$ cat config.mk
export PLATFORM = ihp-sg13g2
export DESIGN_NAME = io_port_unit_flat
export DESIGN_NICKNAME = d
export VERILOG_FILES = /design/src/rtl/io_port_unit_if.sv /design/src/rtl/io_port_unit.sv /design/src/flat_wrapper.sv
export SDC_FILE = /design/constraint.sdc
export NUM_CORES = 1
export LEC_CHECK = 0
export BUFFER_PORTS_ARGS = -buffer_cell sg13g2_buf_4
export CORE_ASPECT_RATIO = 0.6
export CORE_UTILIZATION = 49
export DETAILED_ROUTE_END_ITERATION = 8
export PLACE_DENSITY_LB_ADDON = 0.12
export SLEW_MARGIN = 15
export SYNTH_ARGS = -nofsm -noshare
export SYNTH_HDL_FRONTEND = slang
export SYNTH_SLANG_ARGS = --single-unit
$ cat constraint.sdc
create_clock -name clock -period 1.2 [get_ports clock]
set_clock_uncertainty 0.2 [all_clocks]
set_input_delay 0.12 -clock clock [delete_from_list [all_inputs] [get_ports clock]]
set_output_delay 0.12 -clock clock [all_outputs]
set_load 0.005 [all_outputs]
$ cat src/rtl/io_port_unit_if.sv
// CPU data-memory bus as seen by the I/O responder: the CPU drives address, strobes
// and store data, and the responder returns combinational load data.
interface io_port_unit_if;
  logic [31:0] addr;
  logic        we;
  logic        re;
  logic [31:0] wdata;
  logic [31:0] io_read_data;

  modport master (output addr, output we, output re, output wdata, input io_read_data);
  modport slave  (input addr, input we, input re, input wdata, output io_read_data);
endinterface

$ cat src/rtl/io_port_unit.sv
// Memory-mapped I/O responder: four registered output ports, two synchronised input ports
// and a read-clear change-status register. Debounce counters exist only with IO_DEBOUNCE_EN.
module io_port_unit #(
  parameter int DEBOUNCE_CYCLES = 4,
  parameter int IN_WIDTH        = 32
) (
  input  logic                clock,
  input  logic                resetn,
  io_port_unit_if.slave       bus,
  input  logic [IN_WIDTH-1:0] in_port0,
  input  logic [IN_WIDTH-1:0] in_port1,
  output logic [31:0]         out_port0,
  output logic [31:0]         out_port1,
  output logic [31:0]         out_port2,
  output logic [31:0]         out_port3,
  output logic                in_change_irq
);

  localparam logic [4:0] OFF_IN0    = 5'd4;
  localparam logic [4:0] OFF_IN1    = 5'd5;
  localparam logic [4:0] OFF_STATUS = 5'd6;

  logic [4:0]          offset;
  logic                in_window;
  logic                unused_addr_bits;
  logic                status_clear;
  logic [31:0]         out_reg   [4];
  logic [IN_WIDTH-1:0] in_raw    [2];
  logic [IN_WIDTH-1:0] sync_meta [2];
  logic [IN_WIDTH-1:0] sync      [2];
  logic [IN_WIDTH-1:0] db        [2];
  logic [1:0]          db_load;
  logic [1:0]          status;

  assign offset           = bus.addr[6:2];
  assign in_window        = bus.addr[7];
  assign unused_addr_bits = ^{bus.addr[31:8], bus.addr[1:0]};
  assign status_clear     = bus.re & in_window & (offset == OFF_STATUS);

  assign in_raw[0] = in_port0;
  assign in_raw[1] = in_port1;

  assign out_port0 = out_reg[0];
  assign out_port1 = out_reg[1];
  assign out_port2 = out_reg[2];
  assign out_port3 = out_reg[3];

  always_ff @(posedge clock or negedge resetn) begin
    if (!resetn) begin
      for (int i = 0; i < 4; i++) out_reg[i] <= '0;
    end else if (bus.we && in_window && (offset[4:2] == 3'b000)) begin
      out_reg[offset[1:0]] <= bus.wdata;
    end
  end

  always_ff @(posedge clock or negedge resetn) begin
    if (!resetn) begin
      for (int i = 0; i < 2; i++) begin
        sync_meta[i] <= '0;
        sync[i]      <= '0;
      end
    end else begin
      for (int i = 0; i < 2; i++) begin
        sync_meta[i] <= in_raw[i];
        sync[i]      <= sync_meta[i];
      end
    end
  end

`ifdef IO_DEBOUNCE_EN
  localparam logic [15:0] DB_TARGET = 16'(DEBOUNCE_CYCLES);

  logic [IN_WIDTH-1:0] sync_prev   [2];
  logic [15:0]         db_cnt      [2];
  logic [15:0]         db_cnt_step [2];
  logic [15:0]         db_cnt_next [2];

  // Any movement of the synchronised value restarts the stability count at 1.
  always_comb begin
    for (int i = 0; i < 2; i++) begin
      db_load[i]     = 1'b0;
      db_cnt_next[i] = '0;
      db_cnt_step[i] = (sync[i] != sync_prev[i]) ? 16'd1 : db_cnt[i] + 16'd1;
      if (sync[i] != db[i]) begin
        if (db_cnt_step[i] == DB_TARGET) db_load[i] = 1'b1;
        else                             db_cnt_next[i] = db_cnt_step[i];
      end
    end
  end

  always_ff @(posedge clock or negedge resetn) begin
    if (!resetn) begin
      for (int i = 0; i < 2; i++) begin
        sync_prev[i] <= '0;
        db_cnt[i]    <= '0;
      end
    end else begin
      for (int i = 0; i < 2; i++) begin
        sync_prev[i] <= sync[i];
        db_cnt[i]    <= db_cnt_next[i];
      end
    end
  end
`else
  localparam int unused_debounce_cycles = DEBOUNCE_CYCLES;

  always_comb begin
    for (int i = 0; i < 2; i++) db_load[i] = (sync[i] != db[i]);
  end
`endif

  always_ff @(posedge clock or negedge resetn) begin
    if (!resetn) begin
      for (int i = 0; i < 2; i++) db[i] <= '0;
    end else begin
      for (int i = 0; i < 2; i++) begin
        if (db_load[i]) db[i] <= sync[i];
      end
    end
  end

  // A db update on the same edge as a status read keeps its bit set.
  always_ff @(posedge clock or negedge resetn) begin
    if (!resetn) begin
      status        <= '0;
      in_change_irq <= 1'b0;
    end else begin
      status        <= (status & ~{2{status_clear}}) | db_load;
      in_change_irq <= |status;
    end
  end

  always_comb begin
    bus.io_read_data = '0;
    if (in_window) begin
      case (offset)
        5'd0, 5'd1, 5'd2, 5'd3: bus.io_read_data = out_reg[offset[1:0]];
        OFF_IN0:                bus.io_read_data = 32'(db[0]);
        OFF_IN1:                bus.io_read_data = 32'(db[1]);
        OFF_STATUS:             bus.io_read_data = {30'b0, status};
        default:                bus.io_read_data = '0;
      endcase
    end
  end

endmodule

$ cat src/flat_wrapper.sv
// flat-port wrapper written by rule: the top's interface ports become plain ports
module io_port_unit_flat 
#(
  parameter int DEBOUNCE_CYCLES = 4,
  parameter int IN_WIDTH        = 32
)
  (clock, resetn, in_port0, in_port1, out_port0, out_port1, out_port2, out_port3, in_change_irq, bus_addr, bus_we, bus_re, bus_wdata, bus_io_read_data);
  io_port_unit_if bus_i ();
  input  logic clock;
  input  logic resetn;
  input  logic [IN_WIDTH-1:0] in_port0;
  input  logic [IN_WIDTH-1:0] in_port1;
  output logic [31:0] out_port0;
  output logic [31:0] out_port1;
  output logic [31:0] out_port2;
  output logic [31:0] out_port3;
  output logic in_change_irq;
  input wire logic [$bits(bus_i.addr)-1:0] bus_addr;
  input wire logic [$bits(bus_i.we)-1:0] bus_we;
  input wire logic [$bits(bus_i.re)-1:0] bus_re;
  input wire logic [$bits(bus_i.wdata)-1:0] bus_wdata;
  output wire logic [$bits(bus_i.io_read_data)-1:0] bus_io_read_data;
  assign bus_i.addr = bus_addr;
  assign bus_i.we = bus_we;
  assign bus_i.re = bus_re;
  assign bus_i.wdata = bus_wdata;
  assign bus_io_read_data = bus_i.io_read_data;
  io_port_unit #(.DEBOUNCE_CYCLES(DEBOUNCE_CYCLES), .IN_WIDTH(IN_WIDTH)) u_core (.clock(clock), .resetn(resetn), .bus(bus_i), .in_port0(in_port0), .in_port1(in_port1), .out_port0(out_port0), .out_port1(out_port1), .out_port2(out_port2), .out_port3(out_port3), .in_change_irq(in_change_irq));
endmodule
---- Yosys cells after proc, flatten, opt, wreduce, memory -nomap -nowiden ----
Index checks and enable logic that the tools add are counted.
word-level totals
  register bits after elaboration ......... 323
  input port bits ......................... 132
operators by class
  magnitude comparators ................... 2
  eq/ne operators ......................... 8
  mux-type cells .......................... 8
  bitwise gates (word level) .............. 6
  reduce and logical (&&, ||, !) cells .... 7
operator list
  kind                                                         number
  bitwise mux 128 bit                                          1
  2-to-1 mux 32 bit                                            4
  one-hot mux 32 bit (4 select lines)                          1
  binary-select mux 32 bit (select 2 bit)                      1
  demux 32 bit (select 2 bit)                                  1
  != test 32 bit                                               2
  == test 5 x 3 -> 1 bit (second input constant)               3
  == test 5 x 2 -> 1 bit (second input constant)               2
  == test 5 x 1 -> 1 bit (second input constant)               1
  logical NOT 5 bit                                            1
  OR reduction 4 bit                                           1
  greater-or-equal comparator 3 bit (second input constant)    1
  logical AND 1 bit                                            3
  logical NOT 3 bit                                            1
  less-than comparator 3 x 1 -> 1 bit (second input constant)  1
  inverter 2 -> 3 bit                                          1
  AND 1 bit                                                    2
  AND 2 bit                                                    1
  inverter 2 bit                                               1
  bitwise OR 2 bit                                             1
  OR reduction 2 bit                                           1

---- Depth between registers and ports, before layout ----
Gate-level depths: netlist (run 1).
  depth in word-level cells ............... 6
  gate-level depth with buffers ........... 7

---- Least setup slack after synthesis (run 1) ----
OpenSTA, ideal clock, no wires.
  path kind ............................... input to register
  start point ............................. input bus_addr[4]
  end point ............................... register u_core.out_reg (netlist bit u_core.out_port0[10])
  arrival ................................. 978 ps
  data required time ...................... 878 ps
  setup slack ............................. -99 ps
  cell stages on the path ................. 6
  path buffers ............................ 2
  path through ............................ nor3_2 nand3_1 buf_4 nor3_2 buf_8 mux2_1
between the ends
  longest elaborated chain between the ends .. 2
RTL lines
  what                             line                source
  from (decl)                      flat_wrapper.sv:18  input wire logic [$bits(bus_i.addr)-1:0] bus_addr;
  logical NOT 3 bit                io_port_unit.sv:51  end else if (bus.we && in_window && (offset[4:2] == 3'b000)) begin
  logical AND 1 bit                io_port_unit.sv:51
  to (signal, indexed assignment)  io_port_unit.sv:52  out_reg[offset[1:0]] <= bus.wdata;
  to (decl)                        io_port_unit.sv:27  logic [31:0] out_reg [4];
Every way passes these cells.
A chain may end at the register's enable or synchronous reset.

---- Worst setup path in the final report (run 1) ----
  start point ............................. input bus_addr[6]
  end point ............................... output bus_io_read_data[15]
between the ends
  longest elaborated chain between the ends .. 4
  elaborated cells on any way between the ends .. 10
  classes of those cells .................. eq/ne (6); mux (2); reduce/logical (2)
RTL lines
  what                                            line                 source
  == test 5 x 1 -> 1 bit (tied with other cells)  io_port_unit.sv:136  case (offset)
  OR reduction 4 bit                              io_port_unit.sv:136
  one-hot mux 32 bit (4 select lines) *           io_port_unit.sv:136
  2-to-1 mux 32 bit *                             io_port_unit.sv:135  if (in_window) begin
  to (decl)                                       flat_wrapper.sv:22   output wire logic [$bits(bus_i.io_read_data)-1:0] bus_io_read_data;
Every way passes the cells marked *; elsewhere a longest branch is shown, timed or not.

==> results of run 1 <==
logic make-up after synthesis:
family                    Yosys count  share of synthesized area [%]
buffers and inverters             102                          4.270
xor gates and xnor gates           64                          4.109
DFF                               323                          69.99
and+or+nand+nor                    72                          2.985
muxes                             162                          15.83
AOI/OAI and AO/OA                  64                          2.820
cells in the mapped netlist (all sizes together), types with 4 or more instances:
cell / n / area share [%]
a22oi: 32 / 1.5
mux2: 130 / 10
nand2: 35 / 1.1
dfrbpq: 323 / 70
buf: 99 / 4.2
nor3: 5 / 0.36
xnor2: 64 / 4.1
a21oi: 30 / 1.2
nand4: 17 / 0.82
mux4: 32 / 5.4
nor4: 4 / 0.19
metal layers:
metal | part of all wire (%) | vias up
Metal1 | - | 4362
Metal2 | 53 | 3824
Metal3 | 46 | 50
Metal4 | 0.53 | 2
Metal5 | 0.20 | -
repair_timing:
item,CTS,global route
resized for setup,197,43
hold buffers,147,0
endpoints found under the setup margin,34,34
hold endpoints to repair,253,0
setup buffers,74,25
pin swaps,62,21
layout by cell type, fill, tap and decap left out, types with 29 or more instances in the layout:
| master | count |
|---|---|
| a21oi_2 | 29 |
| a22oi_1 | 32 |
| buf_1 | 187 |
| buf_16 | 54 |
| buf_2 | 40 |
| buf_4 | 257 |
| buf_8 | 77 |
| dfrbpq_1 | 195 |
| dfrbpq_2 | 128 |
| dlygate4sd3_1 | 147 |
| mux2_1 | 130 |
| mux4_1 | 32 |
| xnor2_1 | 64 |
worst min path at each step:
stage | end | slack (ns) | cells past startpoint
CTS | u_core.sync[45]$_DFF_PN0_ | 0.000003 | 0
floorplan | u_core.sync_meta[0]$_DFF_PN0_ | -0.05 | 0
detailed placement | u_core.sync[51]$_DFF_PN0_ | -0.02 | 0
global route | u_core.sync[38]$_DFF_PN0_ | 0.001 | 0
finish | u_core.sync[45]$_DFF_PN0_ | -0.002 | 0
global placement | u_core.sync[28]$_DFF_PN0_ | -0.02 | 0
layout make-up:
cell class                 count  area (sq um)
clock buffer                  58          2435
fill                        1606         10710
inverter                       3         19.96
multi-input combinational    362          6115
sequential                   323         16060
timing repair buffer         704          9682
stage by stage:
| step | utilization (%) | area [sq um] | power [uW] | TNS (ns) |
|---|---|---|---|---|
| floorplan | - | 22610 | 16520 | -11.92 |
| global placement | 61.85 | 27840 | 18040 | -27.86 |
| detailed placement | 61.85 | 27840 | 18050 | -27.51 |
| global route | 76.21 | 34310 | 28920 | -5.344 |
| finish | 76.21 | 34310 | 28260 | -3.073 |
| CTS | 75.39 | 33940 | 28220 | -3.779 |
state kept, by name, summed over array words and instances (netlist names):
register and cells:
u_core.db 64, u_core.in_change_irq 1, u_core.out_port0 32, u_core.out_port1 32, u_core.out_port2 32, u_core.out_port3 32, u_core.status 2, u_core.sync 64
u_core.sync_meta 64
worst reg2reg max path, stage by stage (launching register included):
cell and delay, ns:
dfrbpq_2 0.18, xnor2_1 0.16, nand4_1 0.22, nor4_1 0.16
buf_2 0.13, nand3_1 0.06
where the power goes:
part	internal [uW]	switching [uW]	total, uW
combinational	1790	989	2770
clock	6450	3160	9610
sequential	15500	340	15900
==> results.md, run 1 <==
* Fin worst setup slack at -0.1437 ns
* Vias at about 8000
* Worst Setup End Kind: output pin
* Syn_area_per_cell at 28.73 sq um
* Area growth syn-to-layout at 51.74%
* Post-Syn Area at 0.02261 sq mm
* Crit path launch: bus_addr[6]
* Final Critical Period at 1.344 ns
* Period utilization at 112.0%
* CP required at between 0.8 and 0.9 ns
* Register area share after synthesis at 69.99%
* Count of cell types in the netlist at 24
* Failing checks: negative hold slack, negative setup slack
* Non-Filler Instances at 1450
* DRT antenna net count at 0
* Synth warn at 1
* Max Cap Viol at 0
* Slowest CP cell: and4_2
* Input/output buffers at about 270
* Root buffer cell: buf_8
* Clock latency on the worst-skew pair at 0.32 ns
* Stages on the worst setup path at 8
* Well Taps at 0
* Cell family with most CP delay: buffers and inverters
* CTS tree: built
* Vias in the first global route at 9266
* CP bufs+invs at 4
* Max-fanout violation count at 0
* Hold WS at -0.001978 ns
* Fin nets at 1576
* Slew Viols, Final at 0
* Share of layout cells above drive strength 1 at 43.10%
* RSZ-0062 raised after global routing: true
* GP Congestion at ~0.54
* GR Overflow Total at 0
* GRT busiest layer: Metal2
* Metal3 WL at 23100 um
* Post-route DRC at 0
* CTS Buf Count at 50
* Worst EP arrival at between 1 and 1.5 ns
* Pwr/cell area at 823.7 mW/mm^2
* Crit Path Max Fanout at 8
* Max H-tree Level at 3
* Worst r2r src: u_core.sync[44]$_DFF_PN0_
* Hold crit path type: reg -> reg
* CP startpoint kind: input pin
* Largest net degree at the start of global routing at 9
* Final hold violations at 2
* Die height at 201.4 um
* Clock buffer depth at 3
* R2R Setup Slk at -0.02 ns
* Initial antenna violation count at 0
* Reg2Reg Depth at 5
* Leak at 1.068 uW
* Max frequency at 0.7442 GHz
* CP most frequent cell: buf_16
* I/O Pins at just under 300
* Worst reg2reg path endpoint: u_core.status[0]$_DFF_PN0_
* Metal4 Track Usage GR at 0%
* Full die area at approximately 0.063 sq mm
* Hold_sp: u_core.sync_meta[45]$_DFF_PN0_
* DR pass1 iterations at 4
* Final setup violating endpoints at 33
* FP Rows at 43
* Synth Register Bits at 323
* Metal3 GRT Util at 17.44%
* First-pass GRT wire length at 73530 um
* Worst Max-Slew Pin Slew at 0.2525 ns
* Max_slew headroom at 89.93%
* Crit-path max cell delay at 0.25 ns
* Routed wl Metal4 at 268 um
* Status: finished with violations
* Post-Syn Instances at between 700 and 800
* Core Region at 0.04502 sq mm
* CP cell instances: buf_16, nor2_2, and4_2, buf_8, buf_16, a22oi_1, a21oi_2, buf_4
* Wire per inst at 34.77 um
* Reg clk slew, reported paths at roughly 0.03 ns
* Sink Count at 323
* Diodes inserted at 0
* Initial Util at between 50% and 60%
* Synth Net Count at roughly 900
* Number of vias per cell at 5.681
* CP endpoint: bus_io_read_data[15]
* Placed Cells at approximately 1100
* Synth Flop Type: dfrbpq_1
* 1st-iter DRT viols at between 300 and 400
* Routed Wire Length at between 50000 and 60000 um
* Pre-CTS setup slack at -0.3123 ns
* Die W at 312.3 um
* Metal2 Wirelength at 26950 um
* Metal2 Use GR at between 20% and 30%
* Peak supply drop at 0.02251 V
* GRT Total Usage at approximately a tenth
* Dpl hpwl at around 37000 um
* Worst setup path class: in -> out
Power figures use the tool's default switching activity.
==> inputs of run 2 (changes only) <==
--- a/config.mk
+++ b/config.mk
@@ -7,7 +7,7 @@
 export LEC_CHECK = 0
 export BUFFER_PORTS_ARGS = -buffer_cell sg13g2_buf_4
 export CORE_ASPECT_RATIO = 0.6
-export CORE_UTILIZATION = 49
+export CORE_UTILIZATION = 35
 export DETAILED_ROUTE_END_ITERATION = 8
 export PLACE_DENSITY_LB_ADDON = 0.12
 export SLEW_MARGIN = 15
==> constraint.sdc (replaced) <==
create_clock -name clock -period 1.26 [get_ports clock]
set_clock_uncertainty 0.2 [all_clocks]
set_input_delay 0.126 -clock clock [delete_from_list [all_inputs] [get_ports clock]]
set_output_delay 0.126 -clock clock [all_outputs]
set_load 0.005 [all_outputs]
==> results.md, run 2 (same netlist as run 1, synthesis figures left out) <==
* Die W at 363.1 um (+16%)
* Full die area at 0.08420 sq mm (+34%)
* Core Region at 0.06320 sq mm (+40%)
* Diodes inserted at 0 (unchanged)
* Status: finished with violations
* Fin worst setup slack at -0.1058 ns (+0.03789 ns)
* Clock latency on the worst-skew pair at 0.28 ns (-0.04 ns)
* Hold crit path type: reg -> reg
* Final Cell Area at 0.03429 sq mm (about the same)
* Metal2 Use GR at 19.15% (-5.3 points)
* Peak supply drop at 0.02184 V (-3.0%)
* Util after Layout at 54.26% (-22 points)
* Well Taps at 0 (unchanged)
* Pwr/cell area at 804.3 mW/mm^2 (-2.4%)
* Slowest CP cell: dfrbpq_2
* DP Area at 0.02795 sq mm (+0.40%)
* Worst setup path class: reg -> out
* Dpl hpwl at 40570 um (+10%)
* Top Registers: u_core.db (64), u_core.sync (64), u_core.sync_meta (64)
* Clock buffer depth at 3 (unchanged)
* Input/output buffers at 266 (unchanged)
* Period utilization at 108.4%
* Number of vias per cell at 5.783 (+1.8%)
* DR pass1 iterations at 4 (unchanged)
* Metal3 GRT Util at 14.44% (-3.0 points)
* First-pass GRT wire length at 78340 um (+6.6%)
* GP Congestion at 0.4794 (-11%)
* CP startpoint kind: flip-flop
* DRT antenna net count at 0 (unchanged)
* Root buffer cell: buf_16
* CP cell instances: buf_8, mux2_1, a22oi_1, o21ai_1, and2_1, buf_4
* Final hold violations at 14 (+12)
* Worst EP arrival at 1.04 ns (+0.02 ns)
* Share of layout cells above drive strength 1 at 42.54% (-0.57 points)
* GRT Total Usage at 8.302% (-2.0 points)
* Crit-path max cell delay at 0.19 ns (-0.06 ns)
* Commonest non-fill, non-tap cell in the layout: buf_4
* Routed Wire Length at 53550 um (+6.2%)
* Total negative slack at -1.285 ns (+1.788 ns)
* FP Rows at 51 (+19%)
* Area growth syn-to-layout at 51.67% (about the same)
* GRT busiest layer: Metal2
* Crit Path Max Fanout at 2 (-6)
* Largest net degree at the start of global routing at 9 (unchanged)
* CTS tree: built
* I/O Pins at 293 (unchanged)
* Max_slew headroom at 90.74% (+0.81 points)
* Reg clk slew, reported paths at 0.02 ns (about the same)
* Vias in the first global route at 9421 (+1.7%)
* Failing checks: negative hold slack, negative setup slack
* Initial Util at 35.77% (-14 points)
* Max H-tree Level at 3 (unchanged)
* Post-route DRC at 0 (unchanged)
* Sink Count at 323 (unchanged)
* Leak at 2.184 uW (+100%)
* Final setup violating endpoints at 31 (-6.1%)
* 1st-iter DRT viols at 312 (-2.2%)
* Hold WS at -0.005894 ns (-0.003916 ns)
* Final Critical Period at 1.366 ns
* Metal4 Track Usage GR at 0% (unchanged)
* Max frequency at 0.7322 GHz
* Vias at 8212 (-0.32%)
* Initial antenna violation count at 0 (unchanged)
* Max Cap Viol at 0 (unchanged)
* RSZ-0062 raised after global routing: true
* Worst Max-Slew Pin Slew at 0.2321 ns (-0.02042 ns)
* GR Overflow Total at 0 (unchanged)
* Fin nets at 1546 (-1.9%)
* Most frequent cells in the layout: buf_4 (268), dfrbpq_1 (210), buf_1 (164)
* CP required at 0.93 ns (+0.05 ns)
* Final Power at 27580 uW (-2.4%)
* CTS Buf Count at 50 (unchanged)
* Max-fanout violation count at 0 (unchanged)
* Wire per inst at 37.71 um (+8.5%)
* Die height at 231.9 um (+15%)
* Slew Viols, Final at 0 (unchanged)
* Worst Setup End Kind: output pin
## run 2: layer usage
layer,vias up,routed length [um]
Metal3,61,25170
Metal1,4313,-
Metal4,4,553
Metal5,-,60
Metal2,3834,27770
## run 2: critical path: cells and delay by family (launching register included)
kind,cells,cell delay [ns]
compound gates,2,0.20
simple gates,1,0.12
buf+inv,2,0.16
mux,1,0.09
flops,1,0.19
## run 2: through the flow
step	std cells	setup WS, ns
2_1_floorplan	787	-0.04536
3_3_place_gp	1137	-0.2383
3_5_place_dp	1137	-0.2598
4_1_cts	1402	-0.1776
5_1_grt	1420	-0.2029
6_report	1420	-0.1058
## run 2: power by group
group | internal (uW) | switching (uW)
Sequential | 14800 | 344
Combinational | 1680 | 937
Clock | 6680 | 3140
Total | 23200 | 4420
## run 2: repair_timing
action / in CTS / in global routing
setup endpoints to repair: 34 / 34
resized for setup: 193 / 12
pin swaps: 48 / 22
hold endpoints to repair: 232 / 0
setup buffers: 72 / 18
hold buffers: 135 / 0
## run 2: area by class of cell
type	instances	area, sq um
clock buffer	58	2631
fill	3175	28910
inverter	3	19.96
multi-input combinational	362	6066
sequential	323	16030
timing repair buffer	674	9547
## run 2: final timing paths
kind	start	depth (start not counted)	slack, ns	endpoint
max in group asynchronous	resetn	4	0.14	u_core.sync[63]$_DFF_PN0_
max	u_core.db[33]$_DFFE_PN0P_	6	-0.11	bus_io_read_data[1]
min reg2reg	u_core.sync_meta[63]$_DFF_PN0_	0	-0.006	u_core.sync[63]$_DFF_PN0_
min in group asynchronous	resetn	3	0.36	u_core.db[55]$_DFFE_PN0P_
min	u_core.sync_meta[63]$_DFF_PN0_	0	-0.006	u_core.sync[63]$_DFF_PN0_
max reg2reg	u_core.db[45]$_DFFE_PN0P_	5	0.08	u_core.status[0]$_DFF_PN0_
==> inputs of run 3 (changes only) <==
--- a/config.mk
+++ b/config.mk
@@ -6,10 +6,12 @@
 export NUM_CORES = 1
 export LEC_CHECK = 0
 export BUFFER_PORTS_ARGS = -buffer_cell sg13g2_buf_4
+export CAP_MARGIN = 20
 export CORE_ASPECT_RATIO = 0.6
 export CORE_UTILIZATION = 35
 export DETAILED_ROUTE_END_ITERATION = 8
 export PLACE_DENSITY_LB_ADDON = 0.12
+export SETUP_SLACK_MARGIN = 0.15
 export SLEW_MARGIN = 15
 export SYNTH_ARGS = -nofsm -noshare
 export SYNTH_HDL_FRONTEND = slang
==> results.md, run 3 (same netlist as run 1, synthesis figures left out) <==
* FP Rows at 51 (unchanged)
* Routed Wire Length at 53220 um (-0.63%)
* Total negative slack at -1.536 ns (-0.2510 ns)
* Logic gate share of total power at 9.6% (about the same)
* Worst setup path class: in -> out
* Most frequent cells in the layout: buf_4 (262), dfrbpq_1 (213), dlygate4sd3_1 (145)
* Cell family with most CP delay: buffers and inverters
* Max Cap Viol at 0 (unchanged)
* CP startpoint kind: input pin
* Peak supply drop at 0.01177 V (-46%)
* Final Cell Area at 0.03481 sq mm (+1.5%)
* CP cell instances: buf_16, nor2_2, and4_1, buf_8, buf_16, buf_16, a22oi_1, a21oi_1, buf_4
* Hold WS at -0.007046 ns (-0.001152 ns)
* DR pass1 iterations at 4 (unchanged)
* Reg clk slew, reported paths at 0.02 ns (about the same)
* Pre-CTS setup slack at -0.2201 ns (+0.03971 ns)
* RSZ-0062 raised after global routing: true
* First-pass GRT wire length at 77880 um (-0.60%)
* 1st-iter DRT viols at 329 (+5.4%)
* Worst EP arrival at 1.05 ns (about the same)
* Non-Filler Instances at 1422 (+0.14%)
* Max-fanout violation count at 0 (unchanged)
* Clock buffer depth at 3 (unchanged)
* Power share of the clock group at 35.6% (about the same)
* Final hold violations at 8 (-6)
* Die height at 231.9 um (unchanged)
* Worst Hold Path Cells at 0 (unchanged)
* Diodes inserted at 0 (unchanged)
* CP bufs+invs at 5 (+3)
* Failing checks: negative hold slack, negative setup slack
* Fin nets at 1548 (+0.13%)
* GP Congestion at 0.4846 (+1.1%)
* Top Registers: u_core.db (64), u_core.sync (64), u_core.sync_meta (64)
* Slowest CP cell: and4_1
* Clock latency on the worst-skew pair at 0.28 ns (about the same)
* DRT antenna net count at 0 (unchanged)
* Largest net degree at the start of global routing at 9 (unchanged)
* Core Region at 0.06320 sq mm (unchanged)
* Final Critical Period at 1.376 ns (+0.01028 ns)
* GRT Total Usage at 8.223% (-0.079 points)
* Post-route DRC at 0 (unchanged)
* Slew Viols, Final at 0 (unchanged)
* Worst Setup End Kind: output pin
* Sequential Power Share at 54.8% (about the same)
* Vias in the first global route at 9453 (+0.34%)
* Hold crit path type: reg -> reg
* Worst Max-Slew Pin Slew at 0.2625 ns (+0.03041 ns)
* Initial antenna violation count at 0 (unchanged)
* I/O Pins at 293 (unchanged)
* Commonest non-fill, non-tap cell in the layout: buf_4
* CTS tree: built
* Max_slew headroom at 89.53% (-1.2 points)
* DP Area at 0.02801 sq mm (+0.20%)
* Final setup violating endpoints at 32 (+3.2%)
* Crit Path Max Fanout at 6 (+4)
* Number of vias per cell at 5.766 (-0.30%)
* Full die area at 0.08420 sq mm (unchanged)
* Placed Cells at 1139 (+0.18%)
* CP most frequent cell: buf_16
* Well Taps at 0 (unchanged)
* Leak at 2.172 uW (-0.55%)
* Die W at 363.1 um (unchanged)
* Max H-tree Level at 3 (unchanged)
* Period utilization at 109.2% (+0.82 points)
* Crit-path max cell delay at 0.20 ns (about the same)
* Input/output buffers at 266 (unchanged)
* Wire per inst at 37.42 um (-0.77%)
* Fin worst setup slack at -0.1160 ns (-0.01028 ns)
* Sw power at 4452 uW (+0.62%)
* Sw Ratio at 16.11% (+0.066 points)
* GR Overflow Total at 0 (unchanged)
* Reg2Reg Depth at 5 (unchanged)
* CTS Buf Count at 50 (unchanged)
* Area growth syn-to-layout at 53.98%
* Status: finished with violations
* Share of layout cells above drive strength 1 at 42.90% (+0.36 points)
* Fill count at 3128 (-1.5%)
* Sink Count at 323 (unchanged)
* Max frequency at 0.7267 GHz (-0.75%)
* Dpl hpwl at 40530 um (about the same)
* Internal Pwr Total at 23180 uW (+0.13%)
* Root buffer cell: buf_16
* Pwr/cell area at 793.8 mW/mm^2 (-1.3%)
* CP required at 0.93 ns (about the same)
* Vias at 8199 (-0.16%)
* Stages on the worst setup path at 9 (+3)
* Initial Util at 35.77% (unchanged)
run 3: changes by cell type in the layout (fill, tap and decap cells not counted):
| cell | before | now |
|---|---|---|
| buf_16 | 68 | 76 |
| dlygate4sd3_1 | 135 | 145 |
| inv_2 | 2 | 1 |
| buf_8 | 64 | 75 |
| buf_1 | 164 | 143 |
| nor4_1 | 1 | 2 |
| nand2_2 | 23 | 20 |
| nor4_2 | 3 | 2 |
| inv_4 | 0 | 1 |
| nand2_1 | 12 | 15 |
| dfrbpq_1 | 210 | 213 |
| dfrbpq_2 | 113 | 110 |
| buf_4 | 268 | 262 |
run 3: layout make-up:
class	instances	area (sq um)	area share (%)
Sequential cell	323	16020	46.02
Timing Repair Buffer	676	10090	28.99
Multi-Input combinational cell	362	6044	17.36
Clock buffer	58	2631	7.557
Inverter	3	23.59	0.06775
run 3: metal layers:
metal	vias up	global-route usage, %	wire length [um]	part of all wire [%]
Metal3	57	14.35	25160	47
Metal2	3835	18.91	27650	52
Metal4	0	0	401	0.75
Metal5	-	0	0	0
Metal1	4307	-	-	-
run 3: path summary, 6_finish.rpt:
check | from | end | slack, ns
worst min register to register | u_core.sync_meta[28]$_DFF_PN0_ | u_core.sync[28]$_DFF_PN0_ | -0.007
worst max-delay path | bus_addr[5] | bus_io_read_data[29] | -0.12
worst max register to register | u_core.sync[14]$_DFF_PN0_ | u_core.status[1]$_DFF_PN0_ | 0.03
max in group asynchronous | resetn | u_core.db[28]$_DFFE_PN0P_ | 0.27
worst min-delay path | u_core.sync_meta[28]$_DFF_PN0_ | u_core.sync[28]$_DFF_PN0_ | -0.007
min in group asynchronous | resetn | u_core.sync[32]$_DFF_PN0_ | 0.03
run 3: power groups by stage:
stage	sequential, uW	clock (uW)	combinational (uW)
after floorplan	15000	0	694
after global placement	15200	0	2120
after detailed placement	15200	0	2120
after CTS	15100	9910	2640
after global routing	15200	10300	2860
final	15100	9840	2660
run 3: metrics by stage:
stage / utilization (%) / power [uW]
after floorplan: - / 15740
after global placement: 44.24 / 17320
after detailed placement: 44.32 / 17310
after CTS: 54.31 / 27690
after global routing: 55.09 / 28370
final: 55.09 / 27640
run 3: timing repair:
| item | CTS | global route |
|---|---|---|
| endpoints found under the hold margin | 245 | 0 |
| hold buffers | 145 | 0 |
| pin swaps | 63 | 28 |
| gates resized for setup | 178 | 59 |
| endpoints found under the setup margin | 85 | 145 |
| setup buffers | 63 | 17 |
